[src/rtl/pipe_stage_skid_reg_pkg.sv]
// Shared state encoding and field widths for the skid-buffered pipeline stage.
package pipe_stage_skid_reg_pkg;

  localparam int OCC_W = 2;

  // Encoding doubles as the Occupancy output (number of held entries)
  typedef enum logic [OCC_W-1:0] {
    ST_EMPTY = 2'd0,
    ST_ONE   = 2'd1,
    ST_TWO   = 2'd2
  } state_e;

endpackage

[src/rtl/pipe_stage_skid_reg_if.sv]
// Upstream/downstream handshake bundle for pipe_stage_skid_reg.
interface pipe_stage_skid_reg_if #(
  parameter int NrOfBits = 32
);
  import pipe_stage_skid_reg_pkg::*;

  logic                InValid;
  logic                InReady;
  logic [NrOfBits-1:0] D;
  logic                OutValid;
  logic                OutReady;
  logic [NrOfBits-1:0] Q;
  logic [OCC_W-1:0]    Occupancy;

  // master: the surrounding pipeline; slave: the stage register itself
  modport master (
    output InValid, D, OutReady,
    input  InReady, OutValid, Q, Occupancy
  );

  modport slave (
    input  InValid, D, OutReady,
    output InReady, OutValid, Q, Occupancy
  );

endinterface

[src/rtl/pipe_data_reg.sv]
// Data register with async reset, synchronous clear (dominant) and load enable.
module pipe_data_reg #(
  parameter int NrOfBits = 32
) (
  input  logic                Clock,
  input  logic                Reset,
  input  logic                en,
  input  logic                clr,
  input  logic [NrOfBits-1:0] val,
  output logic [NrOfBits-1:0] q
);

  always_ff @(posedge Clock or posedge Reset) begin
    if (Reset)    q <= '0;
    else if (clr) q <= '0;
    else if (en)  q <= val;
  end

endmodule

[src/rtl/pipe_stage_skid_reg.sv]
// Pipeline-stage register with valid/ready handshake and a 2-entry skid buffer.
// state    | meaning
// EMPTY    | nothing held, Q shows stale main data
// ONE      | main entry valid on Q
// TWO      | main and skid valid, upstream stalled
module pipe_stage_skid_reg
  import pipe_stage_skid_reg_pkg::*;
#(
  parameter int                  NrOfBits    = 32,
  parameter logic [NrOfBits-1:0] PresetValue = {NrOfBits{1'b1}},
  parameter bit                  FlushZero   = 1'b1
) (
  input  logic                  Clock,
  input  logic                  Reset,
  input  logic                  Tick,
  input  logic                  ClockEnable,
  input  logic                  Flush,
  input  logic                  Pre,
  pipe_stage_skid_reg_if.slave  bus
);

  state_e              state_q;
  state_e              state_d;
  logic                adv;
  logic                in_ready;
  logic                out_valid;
  logic                in_fire;
  logic                out_fire;
  logic                main_ld;
  logic                main_clr;
  logic                skid_ld;
  logic                skid_clr;
  logic [NrOfBits-1:0] main_val;
  logic [NrOfBits-1:0] main_q;
  logic [NrOfBits-1:0] skid_q;

  assign adv       = ClockEnable & Tick;
  // Ready comes straight from the state flop so OutReady never reaches InReady
  assign in_ready  = (state_q != ST_TWO);
  assign out_valid = (state_q != ST_EMPTY);
  assign in_fire   = adv & bus.InValid & in_ready;
  assign out_fire  = adv & out_valid & bus.OutReady;

  always_ff @(posedge Clock or posedge Reset) begin
    if (Reset) state_q <= ST_EMPTY;
    else       state_q <= state_d;
  end

  always_comb begin
    state_d  = state_q;
    main_ld  = 1'b0;
    main_clr = 1'b0;
    skid_ld  = 1'b0;
    skid_clr = 1'b0;
    main_val = bus.D;
    if (adv) begin
      if (Flush) begin
        state_d  = ST_EMPTY;
        main_clr = FlushZero;
        skid_clr = FlushZero;
      end else if (Pre) begin
        state_d  = ST_ONE;
        main_ld  = 1'b1;
        main_val = PresetValue;
      end else begin
        unique case (state_q)
          ST_EMPTY: begin
            if (in_fire) begin
              state_d = ST_ONE;
              main_ld = 1'b1;
            end
          end
          ST_ONE: begin
            if (in_fire && out_fire) begin
              main_ld = 1'b1;
            end else if (in_fire) begin
              state_d = ST_TWO;
              skid_ld = 1'b1;
            end else if (out_fire) begin
              state_d = ST_EMPTY;
            end
          end
          ST_TWO: begin
            if (out_fire) begin
              state_d  = ST_ONE;
              main_ld  = 1'b1;
              main_val = skid_q;
            end
          end
          default: state_d = ST_EMPTY;
        endcase
      end
    end
  end

  pipe_data_reg #(.NrOfBits(NrOfBits)) u_main (
    .Clock (Clock),
    .Reset (Reset),
    .en    (main_ld),
    .clr   (main_clr),
    .val   (main_val),
    .q     (main_q)
  );

  pipe_data_reg #(.NrOfBits(NrOfBits)) u_skid (
    .Clock (Clock),
    .Reset (Reset),
    .en    (skid_ld),
    .clr   (skid_clr),
    .val   (bus.D),
    .q     (skid_q)
  );

  assign bus.InReady   = in_ready;
  assign bus.OutValid  = out_valid;
  assign bus.Q         = main_q;
  assign bus.Occupancy = state_q;

endmodule

[src/flat_wrapper.sv]
// flat-port wrapper written by rule: the top's interface ports become plain ports
module pipe_stage_skid_reg_flat import pipe_stage_skid_reg_pkg::*;
#(
  parameter int                  NrOfBits    = 32,
  parameter logic [NrOfBits-1:0] PresetValue = {NrOfBits{1'b1}},
  parameter bit                  FlushZero   = 1'b1
)
  (Clock, Reset, Tick, ClockEnable, Flush, Pre, bus_InValid, bus_D, bus_OutReady, bus_InReady, bus_OutValid, bus_Q, bus_Occupancy);
  pipe_stage_skid_reg_if #(.NrOfBits(NrOfBits)) bus_i ();
  input  logic Clock;
  input  logic Reset;
  input  logic Tick;
  input  logic ClockEnable;
  input  logic Flush;
  input  logic Pre;
  input wire logic [$bits(bus_i.InValid)-1:0] bus_InValid;
  input wire logic [$bits(bus_i.D)-1:0] bus_D;
  input wire logic [$bits(bus_i.OutReady)-1:0] bus_OutReady;
  output wire logic [$bits(bus_i.InReady)-1:0] bus_InReady;
  output wire logic [$bits(bus_i.OutValid)-1:0] bus_OutValid;
  output wire logic [$bits(bus_i.Q)-1:0] bus_Q;
  output wire logic [$bits(bus_i.Occupancy)-1:0] bus_Occupancy;
  assign bus_i.InValid = bus_InValid;
  assign bus_i.D = bus_D;
  assign bus_i.OutReady = bus_OutReady;
  assign bus_InReady = bus_i.InReady;
  assign bus_OutValid = bus_i.OutValid;
  assign bus_Q = bus_i.Q;
  assign bus_Occupancy = bus_i.Occupancy;
  pipe_stage_skid_reg #(.NrOfBits(NrOfBits), .PresetValue(PresetValue), .FlushZero(FlushZero)) u_core (.Clock(Clock), .Reset(Reset), .Tick(Tick), .ClockEnable(ClockEnable), .Flush(Flush), .Pre(Pre), .bus(bus_i));
endmodule
[config.mk]
export PLATFORM = asap7
export DESIGN_NAME = pipe_stage_skid_reg_flat
export DESIGN_NICKNAME = d
export VERILOG_FILES = /design/src/rtl/pipe_stage_skid_reg_pkg.sv /design/src/rtl/pipe_stage_skid_reg_if.sv /design/src/rtl/pipe_data_reg.sv /design/src/rtl/pipe_stage_skid_reg.sv /design/src/flat_wrapper.sv
export SDC_FILE = /design/constraint.sdc
export NUM_CORES = 1
export LEC_CHECK = 0
export ABC_AREA = 1
export BUFFER_PORTS_ARGS = -buffer_cell BUFx2_ASAP7_75t_R
export CAP_MARGIN = 5
export CORE_MARGIN = 0.5
export CORE_UTILIZATION = 50
export CORNER = TC
export CTS_BUF_LIST = BUFx4_ASAP7_75t_R BUFx8_ASAP7_75t_R
export DETAILED_ROUTE_END_ITERATION = 16
export PLACE_DENSITY = 0.77
export SLEW_MARGIN = 20
export SYNTH_ARGS = -nofsm -noshare
export SYNTH_HDL_FRONTEND = slang
export SYNTH_SLANG_ARGS = --single-unit
[constraint.sdc]
# times in ps, capacitances in fF
create_clock -name Clock -period 550 [get_ports Clock]
set_input_delay 27.5 -clock Clock [delete_from_list [all_inputs] [get_ports Clock]]
set_output_delay 27.5 -clock Clock [all_outputs]
set_load 1 [all_outputs]
==> results of run 1 <==
cells in the final DEF, fill, tap and decap left out:
cell	n
NAND2x1	14
OR4x1	16
AOI21x1	38
NAND3x1	34
NAND2x2	93
INVx2	5
BUFx2	109
NAND3x2	2
OAI22x1	1
DFFASRHQNx1	66
NOR2x2	5
BUFx4	12
TIEHIx1	66
OAI21x1	70
INVx1	102
INVx11	1
INVx6	1
NOR2x1	8
OA21x2	1
OR3x1	16
BUFx3	11
BUFx6f	1
BUFx8	2
INVx3	1
power breakdown:
| part | internal, mW | total, mW | switching [mW] |
|---|---|---|---|
| Clock | 0.0521 | 0.101 | 0.0493 |
| Sequential | 0.115 | 0.123 | 0.00777 |
| Combinational | 0.0489 | 0.146 | 0.0973 |
layout make-up:
class / count / area, um2
tie cells: 66 / 2.89
clock inverters: 2 / 0.131
well taps: 88 / 2.57
repair buffers: 121 / 9.05
fillers: 723 / 57.4
multi-input cells: 298 / 38.1
inverters: 108 / 5.00
flip-flops and latches: 66 / 25.0
clock buffers: 14 / 1.57
stage by stage:
step / power, mW / utilization (%) / std cells
final: 0.370 / 59.5 / 763
after global routing: 0.385 / 59.5 / 763
after CTS: 0.373 / 59.4 / 761
after detailed placement: 0.269 / 56.6 / 713
after global placement: 0.266 / 56.6 / 713
after floorplan: 0.244 / - / 571
cells by family (layout without fill, tap and decap cells):
| family | Yosys count | after routing | synth area share (%) |
|---|---|---|---|
| compound gates | 110 | 110 | 17.9 |
| buf+inv | 141 | 245 | 12.0 |
| flops | 66 | 66 | 34.8 |
| other cells | 1 | 66 | 0.0609 |
| simple gates | 188 | 188 | 35.2 |
sequential cells by signal, summed over array words and instances (netlist names):
name,count
u_core.u_main.q,32
u_core.u_skid.q,32
u_core.bus.Occupancy,2
tightest hold or removal path: cells and delay by family:
| family | cells | cell delay [ps] |
|---|---|---|
| buf+inv | 3 | 41 |
| compound gates | 1 | 8 |
| simple gates | 1 | 15 |
worst min-delay path by stage:
stage,startpoint,endpoint,slack (ps)
2_1_floorplan,bus_D[0],u_core.u_skid.q[0],43
5_1_grt,bus_D[9],u_core.u_skid.q[9],8
3_5_place_dp,Reset,u_core.u_main.q[31],54
4_1_cts,bus_D[25],u_core.u_skid.q[25],0.07
6_report,bus_D[9],u_core.u_skid.q[9],12
3_3_place_gp,Reset,u_core.u_main.q[31],54
routing by layer:
layer	GRT usage, %	routed length (um)	vias up
M5	2.27	33	0
M3	20.2	642	269
M7	0	0	-
M1	-	-	1835
M4	3.06	122	46
M2	22.8	454	2565
M6	0	0	0
==> results by group, run 1 <==
STA
  • Worst setup margin: between 100 and 150 ps
  • Clock skew: between 3 and 4 ps
  • Final hold slack: roughly 12 ps
  • Relative slew slack: between 40% and 50%
  • Hold Vio Cnt, Final: 0
  • Min Tclk post-route: between 400 and 500 ps
  • Setup TNS: 0 ps
  • Worst slew pin tran: roughly 180 ps
  • Tcrit/Tclk final: roughly three quarters
  • Fin. max-slew vios: 0
  • Setup-violating endpoint count in the final report: 0
  • Fmax: 2.39 GHz
  • RSZ-0062 raised after global routing: false

Clock network
  • CTS H-tree lvls: 3
  • TritonCTS Buffers: 9
  • Hold_buf cts: 32
  • Max Buffers Root-to-Sink: 2
  • Post-CTS setup buffers: 0
  • TritonCTS clock tree: built
  • Clock Latency Late Sink: 63 ps
  • Clock Pin Slew Worst Setup and Hold Paths: around 22 ps
  • Clk root buf: BUFx4
  • CTS resizes: 0
  • Clk sinks: 66

Critical path
  • Reg-to-reg startpoint: u_core.bus.Occupancy[1]
  • Worst path top cell family by delay: flip-flops
  • Crit path arrival time: 462 ps
  • Crit-path cells: NAND3x2, NOR2x2, INVx2, OAI22x1, BUFx3, OAI21x1
  • Slowest library cell on the worst path: DFFASRHQNx1
  • Critical Path Max Stage Delay: ~110 ps
  • R2R depth: 6
  • FF-to-FF setup slack: about 130 ps
  • CP required: approximately 590 ps
  • Crit path max fanout: 24
  • Startpoint type of the worst setup path: register
  • End of the critical path: u_core.u_skid.q[5]
  • Buffers & Inverters on Critical Path: 2
  • Crit path launch: u_core.bus.Occupancy[1]
  • Crit path kind: reg -> reg
  • Crit path depth: 6
  • Critical path endpoint category: register
  • Critical R2R Capture: u_core.u_skid.q[5]

Drt
  • DR DRC count: 0
  • Final ANT Viol Nets: 0
  • First-pass DRT Iterations: 4
  • DR iter-0 viols: approximately 100
  • Post-DR vias/cell: just over 6
  • Total number of vias: ~4700
  • Wire per inst: 1.64 um
  • Routed WL: about 1300 um

Die
  • # IOs: 76
  • Die span in y: about 13 um
  • Die area: around 170 um2
  • Core area: approximately 140 um2
  • Die Width: ~13 um
  • Cell row count: 44
  • Initial core utilization: roughly half

Logic synthesis
  • Sequential fraction of the synthesis area: between 30% and 40%
  • Commonest cells post-synth: 103 x INVx1, 93 x NAND2x2, 70 x OAI21x1
  • Post-synth ARST share: 100%
  • Cell with the most instances after synthesis: INVx1
  • Most used DFF post-synth: DFFASRHQNx1
  • Synth Instances: approximately 500
  • Post-synth top area cell: DFFASRHQNx1
  • Synth Area per Inst: 0.142 um2
  • Flop and latch count out of synthesis: 66
  • Area contributors post-synth: DFFASRHQNx1 35%, NAND2x2 19%, OAI21x1 11%
  • Post-Syn Area: 71.8 um2
  • Synth top area share: 34.8%
  • Syn. warnings: 1
  • Synth unique cells: 22

Global route
  • Grt total ovfl: 0
  • Largest net degree at the start of global routing: 45
  • Global-route wire length before repair: 2100 um
  • Vias in the first global route: 4622
  • Gr usage total: under 10%

Finish
  • Fin nets: just over 700
  • Share of layout cells above drive strength 1: between 30 and 40%
  • Fin area: 84.4 um2
  • Inserted Diodes: 0
  • Area added between synthesis and finish: 17.5%

Placement
  • Place WS: between 100 and 150 ps
  • Routability cong.: 0.530
  • IO buf count: 75
  • Placed Area: about 80 um2
  • DP HPWL: 926 um

Hold path
  • Hold Crit Class: in -> reg
  • Hold Path Cell Cnt: 5

Outcome
  • Status: finished clean

Flow run
  • Max cap viols: 0

Pwr
  • PD cells: roughly 4400 nW/um2
  • Leakage: about 58 nW
  • Peak supply drop: around 1.3 mV
Power figures use the tool's default switching activity.
==> inputs of run 2 (changes only) <==
- ABC_AREA: 1 -> 0
- PLACE_DENSITY: 0.77 -> 0.8
- clock period: 550 -> 430 ps (I/O delays scaled with it)
==> results by group, run 2 <==
Clock network
  • Post-CTS setup buffers: 0
  • Clk root buf: BUFx4
  • TritonCTS clock tree: built
  • CTS resizes: 0
  • Clock Pin Slew Worst Setup and Hold Paths: between 15 and 20 ps
  • Clock Latency Late Sink: a little over 60 ps
  • Hold_buf cts: 58
  • Clk sinks: 66
  • Max Buffers Root-to-Sink: 2
  • CTS H-tree lvls: 3
  • TritonCTS Buffers: 9

Die
  • Die span in y: approximately 11 um
  • Initial core utilization: approximately half
  • # IOs: between 70 and 80
  • Die Width: 10.7 um
  • Core area: about 90 um2
  • Die area: 114 um2
  • Cell row count: 35

STA
  • Fmax: roughly 3.0 GHz
  • Worst slew pin tran: ~210 ps
  • Setup-violating endpoint count in the final report: 0
  • Min Tclk post-route: about 340 ps
  • Fin. max-slew vios: 0
  • Clock skew: ~4.4 ps
  • Setup TNS: 0 ps
  • RSZ-0062 raised after global routing: false
  • Relative slew slack: ~33%
  • Tcrit/Tclk final: approximately 78%
  • Hold Vio Cnt, Final: 0

Logic synthesis
  • Cell with the most instances after synthesis: INVx1
  • Synth Instances: roughly 310
  • Area contributors post-synth: DFFASRHQNx1 54%, OR3x1 12%, AO22x1 9.0%
  • Xor/xnor cell area share of the yosys netlist: 0.343%
  • Synth top area share: 53.6%
  • Simple-Gate Fraction of Synth Area: 15.7%
  • Flop and latch count out of synthesis: between 60 and 70
  • Synth unique cells: 28
  • Syn. warnings: 1
  • Post-synth top area cell: DFFASRHQNx1
  • Synth Area per Inst: between 0.1 and 0.15 um2
  • Post-synthesis adder-cell area fraction: 0%
  • Largest family of logic cells by synthesized area: compound AO/OA/AOI/OAI gates
  • Post-Syn Area: approximately 47 um2
  • Compound-Gate Fraction of Synth Area: between 10% and 20%
  • Most used DFF post-synth: DFFASRHQNx1
  • Sequential fraction of the synthesis area: between 50% and 60%
  • Commonest cells post-synth: 67 x INVx1, 66 x DFFASRHQNx1, 66 x OR3x1
  • Post-synth ARST share: between 90% and 100%

Finish
  • Commonest non-fill, non-tap cell in the layout: BUFx2
  • Inserted Diodes: 0
  • Most frequent cells in the layout: 135 x BUFx2, 66 x INVx1, 66 x OR3x1, 66 x DFFASRHQNx1, 66 x TIEHIx1
  • Share of layout cells above drive strength 1: 33.1%
  • Final Non-Filler Cells: 578
  • Fin nets: 544
  • Area added between synthesis and finish: 30.9%
  • Fin area: about 60 um2

Critical path
  • Crit path arrival time: around 380 ps
  • Startpoint type of the worst setup path: register
  • CP required: ~470 ps
  • Crit path kind: reg -> reg
  • Crit path max fanout: 32
  • Critical path endpoint category: register

Global route
  • Gr usage total: between 10% and 20%
  • Largest net degree at the start of global routing: 48
  • Vias in the first global route: 3591
  • Grt total ovfl: 0
  • Global-route wire length before repair: around 1600 um

Drt
  • DR DRC count: 0
  • First-pass DRT Iterations: 4
  • M2 wire length: 323 um
  • Wire per inst: around 1.7 um
  • M3 wire len: between 500 and 600 um
  • M4 WL: 123 um
  • DR iter-0 viols: around 140
  • Post-DR vias/cell: roughly 6.6
  • Final ANT Viol Nets: 0
  • Total number of vias: between 3000 and 4000
  • Routed WL: 1000 um

Placement
  • Placed Cells: 503
  • Routability cong.: ~0.56
  • IO buf count: 75
  • Placed Area: about 55 um2
  • DP HPWL: around 600 um

Hold path
  • Hold Crit Class: in -> reg

Pwr
  • Post-layout power: approximately 0.36 mW
  • PD cells: approximately 5800 nW/um2
  • Leakage: around 38 nW
  • Peak supply drop: roughly 1.8 mV

Outcome
  • Status: finished clean

Flow run
  • Max cap viols: 0
run 2: metrics by stage:
stage	utilization [%]	worst slack, ps	hold WS (ps)
3_3_place_gp	60.9	97.2	48.5
4_1_cts	67.1	95.5	0.0204
6_report	67.3	94.4	0.898
2_1_floorplan	-	176	30.3
3_5_place_dp	60.9	91.9	48.6
5_1_grt	67.3	85.5	0.0591
run 2: layout make-up:
| cell class | count | area (um2) |
|---|---|---|
| Fill cell | 463 | 29.7 |
| Sequential cell | 66 | 25.0 |
| Multi-Input combinational cell | 152 | 16.3 |
| Timing Repair Buffer | 140 | 10.3 |
| Inverter | 69 | 3.08 |
| Tie cell | 66 | 2.89 |
| Tap cell | 70 | 2.04 |
| Clock buffer | 12 | 1.30 |
| Clock inverter | 3 | 0.190 |
run 2: power breakdown:
part | switching, mW | internal (mW) | leakage (nW)
logic | 0.0450 | 0.0438 | 26.5
registers | 0.00722 | 0.143 | 10.0
clock network | 0.0612 | 0.0555 | 1.73
run 2: final timing paths:
check                                   startpoint                      end  slack, ps  cells after the start
min                                           Tick  u_core.bus.Occupancy[0]        0.9                      3
max in group asynchronous                    Reset       u_core.u_skid.q[8]        302                      3
max reg2reg                u_core.bus.Occupancy[0]       u_core.u_main.q[9]         94                      4
max                        u_core.bus.Occupancy[0]       u_core.u_main.q[9]         94                      4
min reg2reg                     u_core.u_main.q[8]       u_core.u_main.q[8]         67                      2
min in group asynchronous                    Reset      u_core.u_skid.q[20]          5                      2
run 2: per-layer routing:
metal  track usage [%]  share of wire, %
M4                2.67                12
M7                   0                 0
M6                   0                 0
M2                24.6                32
M5                3.48               3.8
M3                23.6                52
run 2: critical path, cell delays in order, from the launching register on:
cell	delay [ps]
DFFASRHQNx1	91
OA211x2	45
OR3x1	32
OAI21x1	91
AO32x1	54
run 2: logic make-up (layout without fill, tap and decap cells):
family / Yosys count / count (layout)
other cells: 1 / 66
flops: 66 / 66
xor+xnor: 1 / 1
compound gates: 71 / 71
buf+inv: 95 / 224
simple gates: 80 / 80
==> inputs of run 3 (changes only) <==
- clock period: 430 -> 340 ps (I/O delays scaled with it)
==> results by group, run 3 (synthesis results as in run 2) <==
Placement
  • Routability cong.: 0.551
  • Placed Area: approximately 56 um2
  • IO buf count: 75
  • Placed Cells: ~500
  • DP HPWL: just over 600 um

Die
  • Die area: between 100 and 150 um2
  • Cell row count: 35
  • # IOs: 76
  • Initial core utilization: roughly half
  • Core area: ~90 um2
  • Die Width: 10.7 um
  • Die span in y: between 10 and 15 um

Critical path
  • Startpoint type of the worst setup path: register
  • Crit path kind: reg -> reg
  • Reg-to-reg startpoint: u_core.bus.Occupancy[1]
  • FF-to-FF setup slack: between 40 and 50 ps
  • Crit-path cells: INVx2, AND4x2, OA211x2, AO32x1
  • Crit path arrival time: 336 ps
  • Critical R2R Capture: u_core.u_main.q[20]
  • Worst path top cell family by delay: compound AO/OA/AOI/OAI gates
  • R2R depth: 4
  • Critical Path Max Stage Delay: 82 ps
  • Crit path max fanout: 32
  • CP required: 383 ps
  • Buffers & Inverters on Critical Path: 1
  • Crit path depth: 4
  • Slowest library cell on the worst path: DFFASRHQNx1
  • Critical path endpoint category: register

Hold path
  • Hold Crit Class: in -> async

Drt
  • Routed WL: 1020 um
  • Final ANT Viol Nets: 0
  • Wire per inst: 1.73 um
  • DR DRC count: 0
  • M3 wire len: 530 um
  • Total number of vias: just under 4000
  • M4 WL: about 100 um
  • M2 wire length: 348 um
  • Post-DR vias/cell: around 6.6
  • DR iter-0 viols: 179
  • First-pass DRT Iterations: 6

Clock network
  • Clock Latency Late Sink: 62 ps
  • Max Buffers Root-to-Sink: 2
  • Clk root buf: BUFx4
  • TritonCTS clock tree: built
  • Post-CTS setup buffers: 0
  • Clock Pin Slew Worst Setup and Hold Paths: 22 ps
  • CTS H-tree lvls: 3
  • Clk sinks: 66
  • TritonCTS Buffers: 9

Pwr
  • Comb power frac: 25.9%
  • NetSw: approximately 0.15 mW
  • Leakage: slightly below 40 nW
  • PD cells: 7220 nW/um2
  • Cell Int Power: about 0.30 mW
  • Clock power share: between 30% and 40%
  • Sw frac: approximately a third
  • Peak supply drop: 2.12 mV
  • Post-layout power: 0.447 mW
  • Sequential power share: a little over two fifths

Finish
  • Most frequent cells in the layout: 143 x BUFx2, 66 x INVx1, 66 x OR3x1, 66 x DFFASRHQNx1, 66 x TIEHIx1
  • Fin area: a little over 60 um2
  • Final Non-Filler Cells: 589
  • Util after Layout: between 60% and 70%
  • Inserted Diodes: 0
  • Commonest non-fill, non-tap cell in the layout: BUFx2
  • Fin nets: approximately 550
  • Share of layout cells above drive strength 1: between 30% and 40%
  • Area added between synthesis and finish: 32.7%

Global route
  • Gr usage total: ~11%
  • Largest net degree at the start of global routing: between 60 and 70
  • Vias in the first global route: approximately 3700
  • Global-route wire length before repair: 1640 um
  • Grt total ovfl: 0

STA
  • Min Tclk post-route: between 200 and 300 ps
  • Clock skew: ~4 ps
  • Tcrit/Tclk final: between 80% and 90%
  • Fin. max-slew vios: 0
  • Worst slew pin tran: about 180 ps
  • RSZ-0062 raised after global routing: false
  • Hold Vio Cnt, Final: 0
  • Relative slew slack: ~45%
  • Setup-violating endpoint count in the final report: 0
  • Fmax: between 3 and 4 GHz
  • Setup TNS: 0 ps

Flow run
  • Max cap viols: 0

Outcome
  • Status: finished clean
-- run 3: cell count changes in the layout (fill, tap and decap cells not counted) --
cell    delta
BUFx2      +8
BUFx3      -1
BUFx4      -1
BUFx6f     +3
BUFx8      -1
INVx2      +1
INVx3      +2
-- run 3: worst max path at each step --
stage          slack [ps]                   to               startpoint
6_report               46  u_core.u_main.q[20]  u_core.bus.Occupancy[1]
4_1_cts                50  u_core.u_main.q[20]  u_core.bus.Occupancy[0]
3_3_place_gp           56  u_core.u_main.q[21]  u_core.bus.Occupancy[0]
2_1_floorplan          86   u_core.u_main.q[0]  u_core.bus.Occupancy[1]
5_1_grt                40  u_core.u_main.q[18]  u_core.bus.Occupancy[0]
3_5_place_dp           50  u_core.u_skid.q[13]  u_core.bus.Occupancy[1]
-- run 3: per-layer routing --
layer / track usage [%] / vias up / part of all wire, %
M1: - / 1432 / -
M4: 2.35 / 55 / 10
M2: 26.3 / 2088 / 34
M3: 23.5 / 294 / 52
M7: 0 / - / 0
M5: 3.44 / 0 / 3.5
M6: 0 / 0 / 0
-- run 3: timing repair --
action,CTS,global route
resized for setup,0,0
hold endpoints to repair,66,0
hold buffers,68,0
endpoints found under the setup margin,0,0
-- run 3: final cells by class --
type | count | area (um2)
well taps | 70 | 2.04
clock buffers | 10 | 1.02
multi-input cells | 152 | 16.3
tie cells | 66 | 2.89
fillers | 500 | 28.8
repair buffers | 150 | 11.2
clock inverters | 6 | 0.394
inverters | 69 | 3.08
flip-flops and latches | 66 | 25.0
-- run 3: tightest hold or removal path: stages --
cell	delay (ps)
BUFx2	15
BUFx2	18
INVx2	56
-- run 3: per-stage QoR --
step	hold slack (ps)	setup slack (ps)
floorplan	25.8	85.6
global placement	44.0	55.8
detailed placement	43.9	49.5
CTS	4.60	49.8
global route	6.79	39.5
finish	3.85	46.3
-- run 3: power by group through the flow --
stage | clock, mW | sequential, mW | combinational [mW]
final | 0.142 | 0.190 | 0.116
after global routing | 0.150 | 0.191 | 0.122
after CTS | 0.143 | 0.190 | 0.115
after detailed placement | 0 | 0.195 | 0.101
after global placement | 0 | 0.194 | 0.0998
after floorplan | 0 | 0.192 | 0.0695
